===== src/rtl/uart_rx_ctrl.sv =====
// UART receive sequencer: oversample tick, start-bit validation, LSB-first byte
// assembly, and a one-entry valid/ready output buffer with framing/overrun flags.
module uart_rx_ctrl #(
    parameter int BAUD_DIV   = 27,
    parameter int OVERSAMPLE = 16,
    parameter int DATA_BITS  = 8
) (
    input  logic                 Clk,
    input  logic                 Rst,
    input  logic                 Din,
    output logic [DATA_BITS-1:0] DataOut,
    output logic                 Valid,
    input  logic                 Ready,
    output logic                 FrameErr,
    output logic                 Overrun,
    output logic                 Busy,
    output logic [1:0]           StateDbg_o
);

    localparam int TW = $clog2(BAUD_DIV);
    localparam int SW = $clog2(OVERSAMPLE);
    localparam int BW = $clog2(DATA_BITS);
    localparam logic [TW-1:0] TICK_LAST = TW'(BAUD_DIV - 1);
    localparam logic [SW-1:0] SMP_MID   = SW'(OVERSAMPLE / 2 - 1);
    localparam logic [SW-1:0] SMP_LAST  = SW'(OVERSAMPLE - 1);
    localparam logic [BW-1:0] BIT_LAST  = BW'(DATA_BITS - 1);

    // Handshake: the byte on DataOut is transferred at a Clk edge where Valid && Ready;
    // Valid stays high and DataOut stays stable until then (or until a same-edge reload).

    typedef enum logic [1:0] {IDLE = 2'd0, START = 2'd1, DATA = 2'd2, STOP = 2'd3} state_e;

    state_e               state_q, state_d;
    logic                 din_s1_q, din_s_q, din_d_q;
    logic [TW-1:0]        tick_cnt_q, tick_cnt_d;
    logic [SW-1:0]        smp_cnt_q, smp_cnt_d;
    logic [BW-1:0]        bit_cnt_q, bit_cnt_d;
    logic [DATA_BITS-1:0] shift_q, shift_d, data_q, data_d;
    logic                 valid_q, valid_d, ferr_q, ferr_d, ovr_q, ovr_d;
    logic                 fall, tick, busy;

    assign fall = din_d_q & ~din_s_q;
    assign tick = (state_q != IDLE) && (tick_cnt_q == TICK_LAST);

    // State register plus datapath registers; synchronizer resets to the idle-high level
    // so leaving reset never looks like a start edge.
    always_ff @(posedge Clk) begin
        if (Rst) begin
            state_q    <= IDLE;
            din_s1_q   <= 1'b1;
            din_s_q    <= 1'b1;
            din_d_q    <= 1'b1;
            tick_cnt_q <= '0;
            smp_cnt_q  <= '0;
            bit_cnt_q  <= '0;
            shift_q    <= '0;
            data_q     <= '0;
            valid_q    <= 1'b0;
            ferr_q     <= 1'b0;
            ovr_q      <= 1'b0;
        end else begin
            state_q    <= state_d;
            din_s1_q   <= Din;
            din_s_q    <= din_s1_q;
            din_d_q    <= din_s_q;
            tick_cnt_q <= tick_cnt_d;
            smp_cnt_q  <= smp_cnt_d;
            bit_cnt_q  <= bit_cnt_d;
            shift_q    <= shift_d;
            data_q     <= data_d;
            valid_q    <= valid_d;
            ferr_q     <= ferr_d;
            ovr_q      <= ovr_d;
        end
    end

    always_comb begin
        state_d = state_q;
        case (state_q)
            IDLE:    if (fall) state_d = START;
            START:   if (tick && smp_cnt_q == SMP_MID) state_d = din_s_q ? IDLE : DATA;
            DATA:    if (tick && smp_cnt_q == SMP_LAST && bit_cnt_q == BIT_LAST) state_d = STOP;
            STOP:    if (tick && smp_cnt_q == SMP_LAST) state_d = IDLE;
            default: state_d = IDLE;
        endcase
    end

    always_comb begin
        busy       = (state_q != IDLE);
        tick_cnt_d = (!busy || tick) ? '0 : tick_cnt_q + 1'b1;
        smp_cnt_d  = smp_cnt_q;
        bit_cnt_d  = bit_cnt_q;
        shift_d    = shift_q;
        data_d     = data_q;
        ferr_d     = 1'b0;
        valid_d    = valid_q && !Ready;
        ovr_d      = ovr_q && !(valid_q && Ready);
        case (state_q)
            IDLE: if (fall) smp_cnt_d = '0;
            START: if (tick) begin
                smp_cnt_d = smp_cnt_q + 1'b1;
                if (smp_cnt_q == SMP_MID && !din_s_q) begin
                    smp_cnt_d = '0;
                    bit_cnt_d = '0;
                end
            end
            DATA: if (tick) begin
                smp_cnt_d = smp_cnt_q + 1'b1;
                if (smp_cnt_q == SMP_LAST) begin
                    smp_cnt_d = '0;
                    shift_d   = {din_s_q, shift_q[DATA_BITS-1:1]};
                    bit_cnt_d = (bit_cnt_q == BIT_LAST) ? '0 : bit_cnt_q + 1'b1;
                end
            end
            STOP: if (tick) begin
                smp_cnt_d = smp_cnt_q + 1'b1;
                if (smp_cnt_q == SMP_LAST) begin
                    smp_cnt_d = '0;
                    // A full buffer only loads if it is being drained on this same edge.
                    if (!din_s_q) ferr_d = 1'b1;
                    else if (!valid_q || Ready) begin
                        data_d  = shift_q;
                        valid_d = 1'b1;
                    end else ovr_d = 1'b1;
                end
            end
            default: ;
        endcase
    end

    assign DataOut    = data_q;
    assign Valid      = valid_q;
    assign FrameErr   = ferr_q;
    assign Overrun    = ovr_q;
    assign Busy       = busy;
    assign StateDbg_o = state_q;

endmodule


===== config.mk =====
export PLATFORM = asap7
export DESIGN_NAME = uart_rx_ctrl
export DESIGN_NICKNAME = d
export VERILOG_FILES = /design/src/rtl/uart_rx_ctrl.sv
export SDC_FILE = /design/constraint.sdc
export NUM_CORES = 1
export LEC_CHECK = 0
export BUFFER_PORTS_ARGS = -buffer_cell BUFx4_ASAP7_75t_R
export CORE_UTILIZATION = 38
export CORNER = BC
export CTS_CLUSTER_DIAMETER = 30
export DETAILED_ROUTE_END_ITERATION = 10
export GPL_ROUTABILITY_DRIVEN = 0
export SKIP_LAST_GASP = 1
export SYNTH_ARGS = -nofsm -noshare
export SYNTH_HDL_FRONTEND = slang
export SYNTH_SLANG_ARGS = --single-unit

===== constraint.sdc =====
# times in ps, capacitances in fF
create_clock -name Clk -period 200 [get_ports Clk]
set_input_delay 60 -clock Clk [delete_from_list [all_inputs] [get_ports Clk]]
set_output_delay 60 -clock Clk [all_outputs]
set_load 1 [all_outputs]

===== asap7_excerpts/config.mk =====
# Some lines of asap7/config.mk
# A value set with ?= is a default, which the design's own settings replace.
export DONT_USE_CELLS          = *x1p*_ASAP7* *xp*_ASAP7*
export DONT_USE_CELLS          += SDF* ICG*
export IO_PLACER_H             ?= M4
export IO_PLACER_V             ?= M5
export MIN_ROUTING_LAYER       ?= M2
export MIN_CLK_ROUTING_LAYER   ?= M4
export MAX_ROUTING_LAYER       ?= M7

===== asap7_excerpts/tech.lef =====
# Some lines of asap7/lef/asap7_tech_1x_201209.lef
LAYER M2
  TYPE ROUTING ;
  DIRECTION HORIZONTAL ;
  WIDTH 0.018 ;
  PITCH 0.045 0.036 ;
END M2
LAYER M3
  TYPE ROUTING ;
  DIRECTION VERTICAL ;
  PITCH 0.036 ;
  WIDTH 0.018 ;
END M3
LAYER M4
  TYPE ROUTING ;
  DIRECTION HORIZONTAL ;
  PITCH 0.048 ;
  WIDTH 0.024 ;
END M4
LAYER M5
  TYPE ROUTING ;
  DIRECTION VERTICAL ;
  PITCH 0.048 ;
  WIDTH 0.024 ;
END M5
LAYER M6
  TYPE ROUTING ;
  DIRECTION HORIZONTAL ;
  PITCH 0.064 ;
  WIDTH 0.032 ;
END M6
LAYER M7
  TYPE ROUTING ;
  DIRECTION VERTICAL ;
  PITCH 0.064 ;
  WIDTH 0.032 ;
  TYPE ROUTING ;
  DIRECTION VERTICAL ;
END M7
# Some lines of asap7/lef/asap7sc7p5t_28_R_1x_220121a.lef
SITE asap7sc7p5t
  CLASS CORE ;
  SIZE 0.054 BY 0.270 ;
END asap7sc7p5t

===== asap7_excerpts/setRC.tcl =====
# Some lines of asap7/setRC.tcl
# Resistance in kohm and capacitance in fF, per um of wire. Final timing uses extracted values instead.
set_layer_rc -layer M2 -resistance 4.62311E-02 -capacitance 1.84542E-01
set_layer_rc -layer M3 -resistance 3.63251E-02 -capacitance 1.53955E-01
set_layer_rc -layer M4 -resistance 2.03083E-02 -capacitance 1.89434E-01
set_layer_rc -layer M5 -resistance 1.93005E-02 -capacitance 1.71593E-01
set_layer_rc -layer M6 -resistance 1.18619E-02 -capacitance 1.76146E-01
set_layer_rc -layer M7 -resistance 1.25311E-02 -capacitance 1.47030E-01
set_wire_rc -signal -resistance 3.23151E-02 -capacitance 1.73323E-01
set_wire_rc -clock -resistance 5.13971E-02 -capacitance 1.44549E-01

===== asap7_excerpts/cells.lib =====
/* Parts of the Liberty data used for synthesis and timing (excerpt, values as in the source). It
   holds, for a selection of cell families, the type with the most instances after synthesis (run
   1). It also covers part of the worst setup path after layout (run 1). Delay tables are given for
   some arcs of that path. All files have the units and conditions of the first. Other cells,
   attributes and tables are omitted. */
/* asap7/lib/NLDM/asap7sc7p5t_INVBUF_RVT_FF_nldm_220122.lib.gz */
library (asap7sc7p5t_INVBUF_RVT_FF_nldm_211120) {
  delay_model : table_lookup;
  capacitive_load_unit (1,ff);
  leakage_power_unit : "1pW";
  time_unit : "1ps";
  voltage_unit : "1V";
  nom_temperature : 0;
  nom_voltage : 0.77;
  operating_conditions (PVT_0P77V_0C) {
    process : 1;
    temperature : 0;
    voltage : 0.77;
  }
  lu_table_template (delay_template_7x7_x1) {
    variable_1 : input_net_transition;
    variable_2 : total_output_net_capacitance;
  }
  cell (BUFx4_ASAP7_75t_R) {
    area : 0.10206;
    pin (Y) {
      direction : output;
      function : "A";
      max_capacitance : 184.32;
      timing () {
        related_pin : "A";
        timing_sense : positive_unate;
        timing_type : combinational;
        cell_fall (delay_template_7x7_x1) {
          index_1 ("5, 10, 20, 40, 80, 160, 320");
          index_2 ("2.88, 5.76, 11.52, 23.04, 46.08, 92.16, 184.32");
          values ( \
            "18.9473, 21.5124, 25.7711, 33.1743, 46.9534, 73.9535, 127.789", \
            "20.4529, 23.065, 27.3391, 34.754, 48.5328, 75.5265, 129.343", \
            "23.9217, 26.5185, 30.7907, 38.1769, 51.9492, 78.9506, 132.736", \
            "30.1347, 32.7855, 37.0947, 44.4477, 58.1987, 85.1778, 138.958", \
            "38.9961, 41.8456, 46.309, 53.9355, 67.826, 94.7909, 148.461", \
            "51.3636, 54.4924, 59.4302, 67.4496, 81.4959, 108.576, 162.229", \
            "68.7158, 72.2414, 77.7109, 86.2596, 100.606, 127.462, 180.908" \
          );
        }
      }
    }
    pin (A) {
      direction : input;
      capacitance : 0.581966;
      rise_capacitance : 0.581966;
      fall_capacitance : 0.581489;
    }
  }
  cell (INVx1_ASAP7_75t_R) {
    area : 0.04374;
    leakage_power () {
      value : 32.6162;
    }
    pin (Y) {
      direction : output;
      function : "!A";
      max_capacitance : 46.08;
      timing () {
        related_pin : "A";
        timing_sense : negative_unate;
        timing_type : combinational;
        cell_fall (delay_template_7x7_x1) {
          index_1 ("5, 10, 20, 40, 80, 160, 320");
          index_2 ("0.72, 1.44, 2.88, 5.76, 11.52, 23.04, 46.08");
          values ( \
            "4.69356, 6.37879, 9.72935, 16.3992, 29.7051, 56.2699, 109.458", \
            "5.91043, 7.93671, 11.3697, 17.9746, 31.2557, 57.8164, 110.967", \
            "7.4414, 10.1602, 14.3589, 21.2492, 34.4354, 61.0358, 114.182", \
            "9.35102, 13.0167, 18.6943, 27.2499, 40.9069, 67.4718, 120.526", \
            "11.6061, 16.525, 24.021, 35.6269, 53.035, 80.1167, 133.667", \
            "14.0438, 20.6049, 30.6629, 45.8437, 69.4384, 104.651, 159.314", \
            "15.9662, 24.7547, 38.2493, 58.9832, 90.5531, 137.12, 207.424" \
          );
        }
      }
    }
    pin (A) {
      direction : input;
      capacitance : 0.683716;
      rise_capacitance : 0.683678;
      fall_capacitance : 0.683716;
    }
  }
}
/* asap7/lib/NLDM/asap7sc7p5t_SIMPLE_RVT_FF_nldm_211120.lib.gz */
library (asap7sc7p5t_SIMPLE_RVT_FF_nldm_250407) {
  cell (OR3x1_ASAP7_75t_R) {
    area : 0.08748;
    cell_leakage_power : 72.8067;
    leakage_power () {
      value : 72.8067;
    }
    pin (Y) {
      direction : output;
      function : "(A) + (B) + (C)";
      max_capacitance : 46.08;
    }
    pin (A) {
      direction : input;
      capacitance : 0.653695;
      rise_capacitance : 0.653695;
      fall_capacitance : 0.652467;
    }
    pin (B) {
      direction : input;
      capacitance : 0.613187;
      rise_capacitance : 0.60146;
      fall_capacitance : 0.613187;
    }
    pin (C) {
      direction : input;
      capacitance : 0.646268;
      rise_capacitance : 0.633163;
      fall_capacitance : 0.646268;
    }
  }
}
/* asap7/lib/NLDM/asap7sc7p5t_SEQ_RVT_FF_nldm_220123.lib */
library (asap7sc7p5t_SEQ_RVT_FF_nldm_220123) {
  lu_table_template (delay_template_7x7) {
    variable_1 : input_net_transition;
    variable_2 : total_output_net_capacitance;
  }
  cell (DFFHQNx1_ASAP7_75t_R) {
    area : 0.2916;
    leakage_power () {
      value : 150.698;
    }
    pin (QN) {
      direction : output;
      function : "IQN";
      max_capacitance : 46.08;
      timing () {
        related_pin : "CLK";
        timing_sense : non_unate;
        timing_type : rising_edge;
        cell_rise (delay_template_7x7) {
          index_1 ("5, 10, 20, 40, 80, 160, 320");
          index_2 ("0.72, 1.44, 2.88, 5.76, 11.52, 23.04, 46.08");
          values ( \
            "33.7549, 37.0862, 42.5329, 51.6495, 67.6078, 98.0141, 158.312", \
            "35.3278, 38.6193, 44.0722, 53.2093, 69.1807, 99.5755, 159.863", \
            "37.8917, 41.225, 46.6707, 55.7888, 71.7458, 102.15, 162.447", \
            "41.5975, 44.9369, 50.3807, 59.4977, 75.4545, 105.863, 166.15", \
            "46.4214, 49.7606, 55.2055, 64.3239, 80.2705, 110.691, 170.977", \
            "52.6827, 56.0193, 61.4665, 70.5944, 86.5556, 116.977, 177.287", \
            "60.1412, 63.481, 68.9239, 78.0464, 94.0076, 124.42, 184.711" \
          );
        }
      }
    }
    pin (CLK) {
      direction : input;
      capacitance : 0.52201;
      rise_capacitance : 0.517449;
      fall_capacitance : 0.52201;
    }
    pin (D) {
      direction : input;
      capacitance : 0.62135;
      rise_capacitance : 0.62135;
      fall_capacitance : 0.619256;
    }
    ff (IQN,IQNN) {
      clocked_on : "CLK";
      next_state : "!D";
    }
  }
}

Use of the excerpt's cells after synthesis (run 1):

Instances and area
* DFFHQNx1: count 36, total area 10.498 µm²
* INVx1: count 29, total area 1.268 µm²
* OR3x1: count 28, total area 2.449 µm²
* other types (21): count 88, total area 9.346 µm²
* total: count 181, total area 23.561 µm²

Slew, load and delay along the final worst setup path (run 1):

Extracted parasitics: loads include the wires, and delays are computed at the effective capacitance, not at the whole load.

* kind: reg2out
* clock arrival at the launching flip-flop: 37.2 ps

Arcs
* DFFHQNx1: pins CLK -> QN, edge in and out rise -> rise, wire delay to the input 0.0 ps, slew at the input 23.3 ps, load capacitance 1.49 fF, arc delay 42.0 ps
* AND2x2: pins B -> Y, edge in and out rise -> rise, wire delay to the input 0.1 ps, slew at the input 17.6 ps, load capacitance 5.65 fF, arc delay 24.5 ps
* INVx1: pins A -> Y, edge in and out rise -> fall, wire delay to the input 0.4 ps, slew at the input 21.2 ps, load capacitance 2.33 fF, arc delay 12.8 ps
* BUFx4: pins A -> Y, edge in and out fall -> fall, wire delay to the input 0.3 ps, slew at the input 16.7 ps, load capacitance 1.23 fF, arc delay 21.3 ps

* arrival: 138.7 ps
* required time: 140.0 ps
* slack: 1.3 ps

==> results.py, run 1 <==
metrics = {
    "floorplan": {
        "start_util_pct": 39.8,
        "io_pins": 18,
        "die_w_um": 9.87,
        "dieHeight_um": 9.87,
        "die-area_sq_um": 97.5,
        "rows": 28,
        "core_sq_um": 59.2,
    },
    "global_route": {
        "grt-ovfl-total": 0,
        "grt_start_max_net_pins": 18,
        "grt_pass1_vias": 1515,
        "grt_pass1_wl_um": 645,
        "grtUsageTotal_pct": 5.07,
    },
    "yosys": {
        "async_flop_share_pct": 0,
        "ys_top_cells_by_area": "DFFHQNx1, OA211x2, OR3x1, INVx1, AOI211x1",
        "synthFlopType": "DFFHQNx1",
        "synth_cell_type_count": 24,
        "yosysTopAreaCell": "DFFHQNx1",
        "synth_seq_cells": 36,
        "synth_top_area_share_pct": 44.6,
        "synth_warnings": 1,
        "synth_most_common_cell": "DFFHQNx1",
        "ys_seq_area_share_pct": 44.6,
        "synth_nets": 185,
        "netlist_area_sq_um": 23.6,
        "synth_area_per_cell_sq_um": 0.130,
        "synth_cells": 181,
        "synthTopCellsByCount": "DFFHQNx1, INVx1, OR3x1, OA211x2, NOR2x1",
    },
    "finish": {
        "fin_nets": 214,
        "fill_cells": 300,
        "final_cell_count_no_fill": 267,
        "fin_util_pct": 47.7,
        "syn_to_final_growth_pct": 19.8,
        "fin_area_sq_um": 28.2,
        "drive_above_1_share_pct": 39.8,
        "antennaDiodeCount": 0,
    },
    "cts": {
        "numCtsBuffers": 5,
        "cts_tree": "built",
        "cts_max_level": 2,
        "cts_sinks": 36,
        "cts_root_buf": "BUFx2",
        "cts_buffer_depth": 2,
        "ctsHoldBuffers": 0,
        "clock_latency_ps": 38,
        "path_clk_slew_ps": 23,
    },
    "setup_path": {
        "critical_path_buf_inv_count": 2,
        "worstPathRequired_ps": 140,
        "cpPeakStageDelay_ps": 42,
        "critical_path.cell_chain": "AND2x2 > INVx1 > BUFx4",
        "crit_path_top_delay_cell": "DFFHQNx1",
        "critPathCaptureType": "primary output",
        "crit_type": "flop to primary output",
        "crit_family": "flip-flops",
        "critPathLaunchType": "flop",
        "crit_fanout": 7,
        "crit_arrival_ps": 139,
    },
    "run_status": {
        "outcome": "completed",
    },
    "route": {
        "totalWireLength_um": 384,
        "vias": 1603,
        "antenna_left": 0,
        "drc": 0,
        "detail_route.wl_per_cell_um": 1.44,
        "first_iter_violations": 45,
        "drt_first_pass_iters": 2,
        "post_drt_via_cell_ratio": 6.00,
    },
    "hold_path": {
        "min_path_type": "flop to flop",
    },
    "timing": {
        "hold_slack_ps": 31.5,
        "fin_ws_ps": 1.28,
        "fin_crit_sh_pct": 99.4,
        "slew_violations": 0,
        "tns_ps": 0,
        "final_hold_viol_count": 0,
        "fin_crit_ps": 199,
        "relSlewSlack_pct": 83.0,
        "rsz0062_at_grt": "true",
        "timing.fmax_ghz": 5.03,
        "tightest_slew_ps": 54.3,
        "setup-violations-final": 0,
        "skew_ps": 4.08,
    },
    "power": {
        "ir_drop_uv": 2710,
        "power.leakage_nw": 18.9,
        "power_uw": 439,
        "powerDensity_nw_per_um2": 15600,
    },
    "job": {
        "cap_viol_max_count": 0,
    },
    "place": {
        "place_ws_ps": 7.29,
        "dp_hpwl_um": 296,
        "postPlaceCellArea_sq_um": 27.6,
        "dpl.cell_count": 259,
        "place.port_buffers": 17,
    },
}
## path summary, 6_finish.rpt
kind / start / end / slack, ps / cells after the start
max: StateDbg_o[1] / Busy / 1 / 3
min: din_s1_q / din_s_q / 32 / 1
max reg2reg: tick_cnt_q[0] / DataOut[4] / 10 / 6
min reg2reg: din_s1_q / din_s_q / 32 / 1
## power by group
part	internal, mW	switching, mW
registers	0.271	0.000993
clock network	0.0584	0.0877
logic	0.00976	0.0114
total	0.339	0.100
## worst register-to-register path, stage by stage (launching register included)
cell and delay, ps:
DFFHQNx2 46, INVx2 5, OR5x1 35, OR5x1 36, BUFx6f 19, OR3x1 22, OA211x2 25
## area by class of cell
type                            instances  area, sq um  area share (%)
Sequential cell                        36         10.5            37.2
Clock buffer                            8        0.627            2.22
Inverter                               30         1.34            4.75
Timing Repair Buffer                   32         3.16            11.2
Tap cell                               56         1.63            5.79
Multi-Input combinational cell        105         10.9            38.8
## cell families after synthesis
| family | after synthesis | synth area share (%) |
|---|---|---|
| AO/OA/AOI/OAI | 41 | 20.9 |
| XOR/XNOR | 3 | 2.04 |
| buffers and inverters | 40 | 9.22 |
| flip-flops | 36 | 44.6 |
| AND/OR/NAND/NOR | 61 | 23.3 |
## layer usage
layer | routed length [um] | GRT usage (%) | share of wire, %
M2 | 152 | 9.67 | 40
M3 | 199 | 10.9 | 52
M4 | 20 | 1.90 | 5.2
M5 | 11 | 2.02 | 2.9
M6 | 0 | 0 | 0
M7 | 0 | 0 | 0
## flip-flops by register name, indices dropped and copies added, names as in the netlist
signal and count:
DataOut 8, FrameErr 1, Overrun 1, StateDbg_o 2
Valid 1, bit_cnt_q 3, din_d_q 1, din_s1_q 1
din_s_q 1, shift_q 8, smp_cnt_q 4, tick_cnt_q 5
## repair_timing
| action | 4_1_cts | 5_1_grt |
|---|---|---|
| endpoints found under the setup margin | 1 | 3 |
| resized for setup | 0 | 1 |
| cloned | 0 | 0 |
| setup buffers | 1 | 0 |
## layout by cell type (no fill, tap or decap), drive strengths merged
cell type / netlist / final
BUF: 10 / 40
DFFHQN: 36 / 36
INV: 30 / 30
OR3: 28 / 28
OA211: 21 / 21
NOR2: 8 / 8
AND2: 7 / 7
OAI21: 5 / 5
OA21: 5 / 5
AND3: 4 / 4
OR2: 4 / 4
AOI211: 4 / 4
OR4: 3 / 3
AO21: 3 / 3
NAND2: 3 / 3
OR5: 2 / 2
XOR2: 2 / 2
AO221: 2 / 2
AND5: 2 / 2
AOI21: 1 / 1
XNOR2: 1 / 1
(Power assumes the default switching activity.)
==> run 2, diff against run 1 <==
--- a/config.mk
+++ b/config.mk
@@ -8,6 +8,7 @@
 export BUFFER_PORTS_ARGS = -buffer_cell BUFx4_ASAP7_75t_R
 export CORE_UTILIZATION = 38
 export CORNER = BC
+export CTS_BUF_LIST = BUFx2_ASAP7_75t_R
 export CTS_CLUSTER_DIAMETER = 30
 export DETAILED_ROUTE_END_ITERATION = 10
 export GPL_ROUTABILITY_DRIVEN = 0
==> run 2 against run 1 <==
Combinational power barely moved. Core utilization fell by 0.099 points. Fmax barely moved. Critical path depth did not move. Critical endpoint unchanged. Flip-flop and latch count did not move.
==> results.py, run 2 (synthesis gave the netlist of run 1 again) <==
metrics = {
    "run_status": {
        "outcome": "completed",
    },
    "route": {
        "totalWireLength_um": 383,
        "vias": 1597,
        "antenna_left": 0,
        "drc": 0,
        "detail_route.wl_per_cell_um": 1.43,
        "first_iter_violations": 39,
        "post_drt_via_cell_ratio": 5.98,
        "drt_first_pass_iters": 4,
    },
    "place": {
        "place_ws_ps": 7.29,
        "dpl.cell_count": 259,
        "postPlaceCellArea_sq_um": 27.6,
        "place.port_buffers": 17,
        "dp_hpwl_um": 296,
    },
    "power": {
        "ir_drop_uv": 2710,
        "power_uw": 429,
        "power.leakage_nw": 18.8,
        "powerDensity_nw_per_um2": 15200,
    },
    "finish": {
        "fin_area_sq_um": 28.2,
        "fin_util_pct": 47.6,
        "syn_to_final_growth_pct": 19.6,
        "layout_commonest_cell": "DFFHQNx1",
        "fill_cells": 302,
        "antennaDiodeCount": 0,
        "drive_above_1_share_pct": 39.8,
        "layout_common_cells": "DFFHQNx1, INVx1, OR3x1",
        "final_cell_count_no_fill": 267,
        "fin_nets": 214,
    },
    "setup_path": {
        "crit_type": "flop to primary output",
        "critPathLaunchType": "flop",
        "worstPathRequired_ps": 140,
        "cpPeakStageDelay_ps": 42,
        "crit_family": "flip-flops",
        "crit_fanout": 7,
        "critical_path_buf_inv_count": 2,
        "critical_path.cell_chain": "AND2x2 > INVx1 > BUFx4",
        "crit_arrival_ps": 139,
        "critPathCaptureType": "primary output",
        "crit_path_top_delay_cell": "DFFHQNx1",
    },
    "cts": {
        "cts_sinks": 36,
        "clock_latency_ps": 38,
        "cts_tree": "built",
        "cts_max_level": 2,
        "numCtsBuffers": 5,
        "cts_root_buf": "BUFx2",
        "cts_buffer_depth": 2,
        "path_clk_slew_ps": 23,
    },
    "timing": {
        "timing.fmax_ghz": 5.04,
        "fin_ws_ps": 1.40,
        "slew_violations": 0,
        "skew_ps": 3.88,
        "rsz0062_at_grt": "true",
        "fin_crit_ps": 199,
        "relSlewSlack_pct": 83.0,
        "tightest_slew_ps": 54.3,
        "setup-violations-final": 0,
        "tns_ps": 0,
        "hold_slack_ps": 31.5,
        "final_hold_viol_count": 0,
        "fin_crit_sh_pct": 99.3,
    },
    "global_route": {
        "grt_pass1_vias": 1510,
        "grtUsagem4_pct": 1.90,
        "grt_start_max_net_pins": 18,
        "grtUsageTotal_pct": 5.07,
        "busiest_layer": "M3",
        "grt-ovfl-total": 0,
        "grt_pass1_wl_um": 645,
        "use_m3_pct": 10.9,
        "m2_usage_pct": 9.67,
    },
    "floorplan": {
        "start_util_pct": 39.8,
        "die_w_um": 9.87,
        "dieHeight_um": 9.87,
        "core_sq_um": 59.2,
        "io_pins": 18,
        "rows": 28,
        "die-area_sq_um": 97.5,
    },
    "job": {
        "cap_viol_max_count": 0,
    },
    "hold_path": {
        "min_path_type": "flop to flop",
    },
}
## run 2: changes by cell type in the layout (fill, tap and decap cells not counted), sizes merged
cell and delta:
BUF -1, INV +1
## run 2: power by group
part           switching, mW  total (mW)  internal [mW]
Clock                 0.0878       0.136         0.0481
Sequential          0.000995       0.272          0.271
Combinational         0.0114      0.0211        0.00976
Total                  0.100       0.429          0.329
## run 2: worst paths after layout
check           startpoint          to  slack, ps  cells past startpoint
max reg2reg  tick_cnt_q[0]  DataOut[4]         10                      6
max          StateDbg_o[1]        Busy          1                      3
min reg2reg       din_s1_q     din_s_q         32                      1
min               din_s1_q     din_s_q         32                      1
## run 2: timing repair
item                                    in CTS  in global routing
endpoints found under the hold margin        0                  0
setup buffers                                1                  0
resized for setup                            0                  1
endpoints found under the setup margin       1                  3
hold buffers                                 0                  0
## run 2: per-layer routing
| layer | vias up | routed length [um] |
|---|---|---|
| M7 | - | 0 |
| M6 | 0 | 0 |
| M5 | 0 | 11 |
| M4 | 15 | 21 |
| M3 | 64 | 197 |
| M2 | 838 | 153 |
| M1 | 680 | - |
## run 2: cell type report
cell class | count | area, sq um | area share [%]
clock buffers | 7 | 0.510 | 1.81
clock inverters | 1 | 0.0583 | 0.207
inverters | 30 | 1.34 | 4.76
multi-input cells | 105 | 10.9 | 38.9
flip-flops and latches | 36 | 10.5 | 37.3
well taps | 56 | 1.63 | 5.80
repair buffers | 32 | 3.16 | 11.2
==> run 3, diff against run 2 <==
--- a/config.mk
+++ b/config.mk
@@ -12,6 +12,7 @@
 export CTS_CLUSTER_DIAMETER = 30
 export DETAILED_ROUTE_END_ITERATION = 10
 export GPL_ROUTABILITY_DRIVEN = 0
+export PLACE_DENSITY_LB_ADDON = 0.05
 export SKIP_LAST_GASP = 1
 export SYNTH_ARGS = -nofsm -noshare
 export SYNTH_HDL_FRONTEND = slang
==> run 3 against run 2 <==
Sequential power is essentially flat. Worst setup slack better by 0.63 ps. Critical endpoint unchanged. Critical path type unchanged. Critical path depth is the same. Largest power group unchanged. Routed wire length up 5.2%.
==> results.py, run 3 (synthesis gave the netlist of run 1 again) <==
metrics = {
    "finish": {
        "multi_input_area_sq_um": 11.0,
        "seq_area_sq_um": 10.5,
        "fin_nets": 217,
        "fill_cells": 321,
        "layout_commonest_cell": "DFFHQNx1",
        "final_cell_count_no_fill": 269,
        "layout_common_cells": "DFFHQNx1, OR3x1, INVx1",
        "antennaDiodeCount": 0,
        "drive_above_1_share_pct": 40.8,
        "syn_to_final_growth_pct": 20.7,
    },
    "run_status": {
        "outcome": "completed",
    },
    "cts": {
        "cts_tree": "built",
        "cts_root_buf": "BUFx2",
        "path_clk_slew_ps": 23,
        "numCtsBuffers": 5,
        "cts_max_level": 2,
        "clock_latency_ps": 38,
        "ctsHoldBuffers": 0,
        "cts_sinks": 36,
        "cts_buffer_depth": 2,
    },
    "route": {
        "antenna_left": 0,
        "drc": 0,
        "totalWireLength_um": 403,
        "drt_first_pass_iters": 2,
        "wl_m4_um": 28,
        "detail_route.wl_per_cell_um": 1.50,
        "drt-m2-wl_um": 175,
        "wl_m3_um": 188,
        "vias": 1684,
        "post_drt_via_cell_ratio": 6.26,
        "first_iter_violations": 50,
    },
    "power": {
        "power.leakage_nw": 19.2,
        "powerDensity_nw_per_um2": 15000,
        "power_uw": 426,
        "ir_drop_uv": 3200,
    },
    "setup_path": {
        "crit_arrival_ps": 138,
        "r2r-end": "DataOut[6]",
        "cpPeakStageDelay_ps": 46,
        "worstPathRequired_ps": 140,
        "critical_path_buf_inv_count": 2,
        "critPathCaptureType": "primary output",
        "crit_type": "flop to primary output",
        "cp-endpoint": "Busy",
        "worstSetupStartpoint": "StateDbg_o[0]",
        "r2r_cells": 6,
        "worst-path-stages": 3,
        "critPathLaunchType": "flop",
        "crit_family": "flip-flops",
        "r2r_setup_slack_ps": 12,
        "crit_fanout": 7,
        "r2r_start": "tick_cnt_q[2]",
        "crit_path_top_delay_cell": "DFFHQNx1",
        "critical_path.cell_chain": "AND2x4 > INVx1 > BUFx4",
    },
    "global_route": {
        "grt_pass1_vias": 1487,
        "grt_pass1_wl_um": 677,
        "grt-ovfl-total": 0,
        "grt_start_max_net_pins": 18,
        "grtUsageTotal_pct": 5.28,
    },
    "timing": {
        "final_hold_viol_count": 0,
        "fin_crit_sh_pct": 99.0,
        "setup-violations-final": 0,
        "relSlewSlack_pct": 82.3,
        "tightest_slew_ps": 56.7,
        "slew_violations": 0,
        "hold_slack_ps": 32.9,
        "rsz0062_at_grt": "true",
        "fin_crit_ps": 198,
        "skew_ps": 2.83,
        "timing.fmax_ghz": 5.05,
    },
    "job": {
        "cap_viol_max_count": 0,
    },
    "floorplan": {
        "start_util_pct": 39.8,
        "die_w_um": 9.87,
        "rows": 28,
        "core_sq_um": 59.2,
        "die-area_sq_um": 97.5,
        "io_pins": 18,
        "dieHeight_um": 9.87,
    },
    "hold_path": {
        "min_path_type": "flop to flop",
        "hp-start": "din_s1_q",
    },
    "place": {
        "dp_hpwl_um": 301,
        "dpl.cell_count": 260,
        "place.port_buffers": 17,
    },
}
[run 3: worst register-to-register path: stages (launching register included)]
cell      delay [ps]
DFFHQNx1          42
INVx1              7
OR5x1             37
OR5x1             36
BUFx6f            19
OR3x1             22
OA211x2           25
[run 3: report_power, final]
| group | switching, mW | internal, mW |
|---|---|---|
| Combinational | 0.0118 | 0.0115 |
| Clock | 0.0885 | 0.0419 |
| Sequential | 0.00125 | 0.271 |
| Total | 0.102 | 0.324 |
[run 3: worst min path at each step]
stage / endpoint / slack (ps) / depth (start not counted)
finish: din_s_q / 33 / 1
global route: Valid / 33 / 2
CTS: din_s_q / 33 / 1
detailed placement: din_s_q / 32 / 1
global placement: din_s_q / 32 / 1
floorplan: din_s_q / 30 / 1
[run 3: layout make-up]
class                           instances  share of cell area, %
Clock buffer                            6                   1.54
Clock inverter                          1                  0.205
Inverter                               30                   4.77
Multi-Input combinational cell        105                   38.7
Sequential cell                        36                   37.0
Tap cell                               56                   5.74
Timing Repair Buffer                   35                   12.1
[run 3: metal layers]
layer	global-route usage, %	vias up	part of all wire [%]
M1	-	685	-
M5	1.72	0	2.7
M4	2.15	10	6.9
M2	12.5	907	43
M7	0	-	0
M3	9.46	82	47
M6	0	0	0
[run 3: through the flow]
step / utilization [%] / setup TNS [ps] / worst slack [ps] / cell area, sq um
after floorplan: - / -81.0 / -9.51 / 23.6
after global placement: 46.7 / 0 / 9.10 / 27.7
after detailed placement: 46.7 / 0 / 7.17 / 27.7
after CTS: 48.0 / -3.05 / -2.53 / 28.4
after global routing: 48.0 / -2.07 / -2.07 / 28.4
final: 48.0 / 0 / 2.03 / 28.4
[run 3: what timing repair did]
item / in CTS / in global routing
cloned: 0 / 0
endpoints found under the setup margin: 1 / 3
setup buffers: 3 / 0
resized for setup: 0 / 3
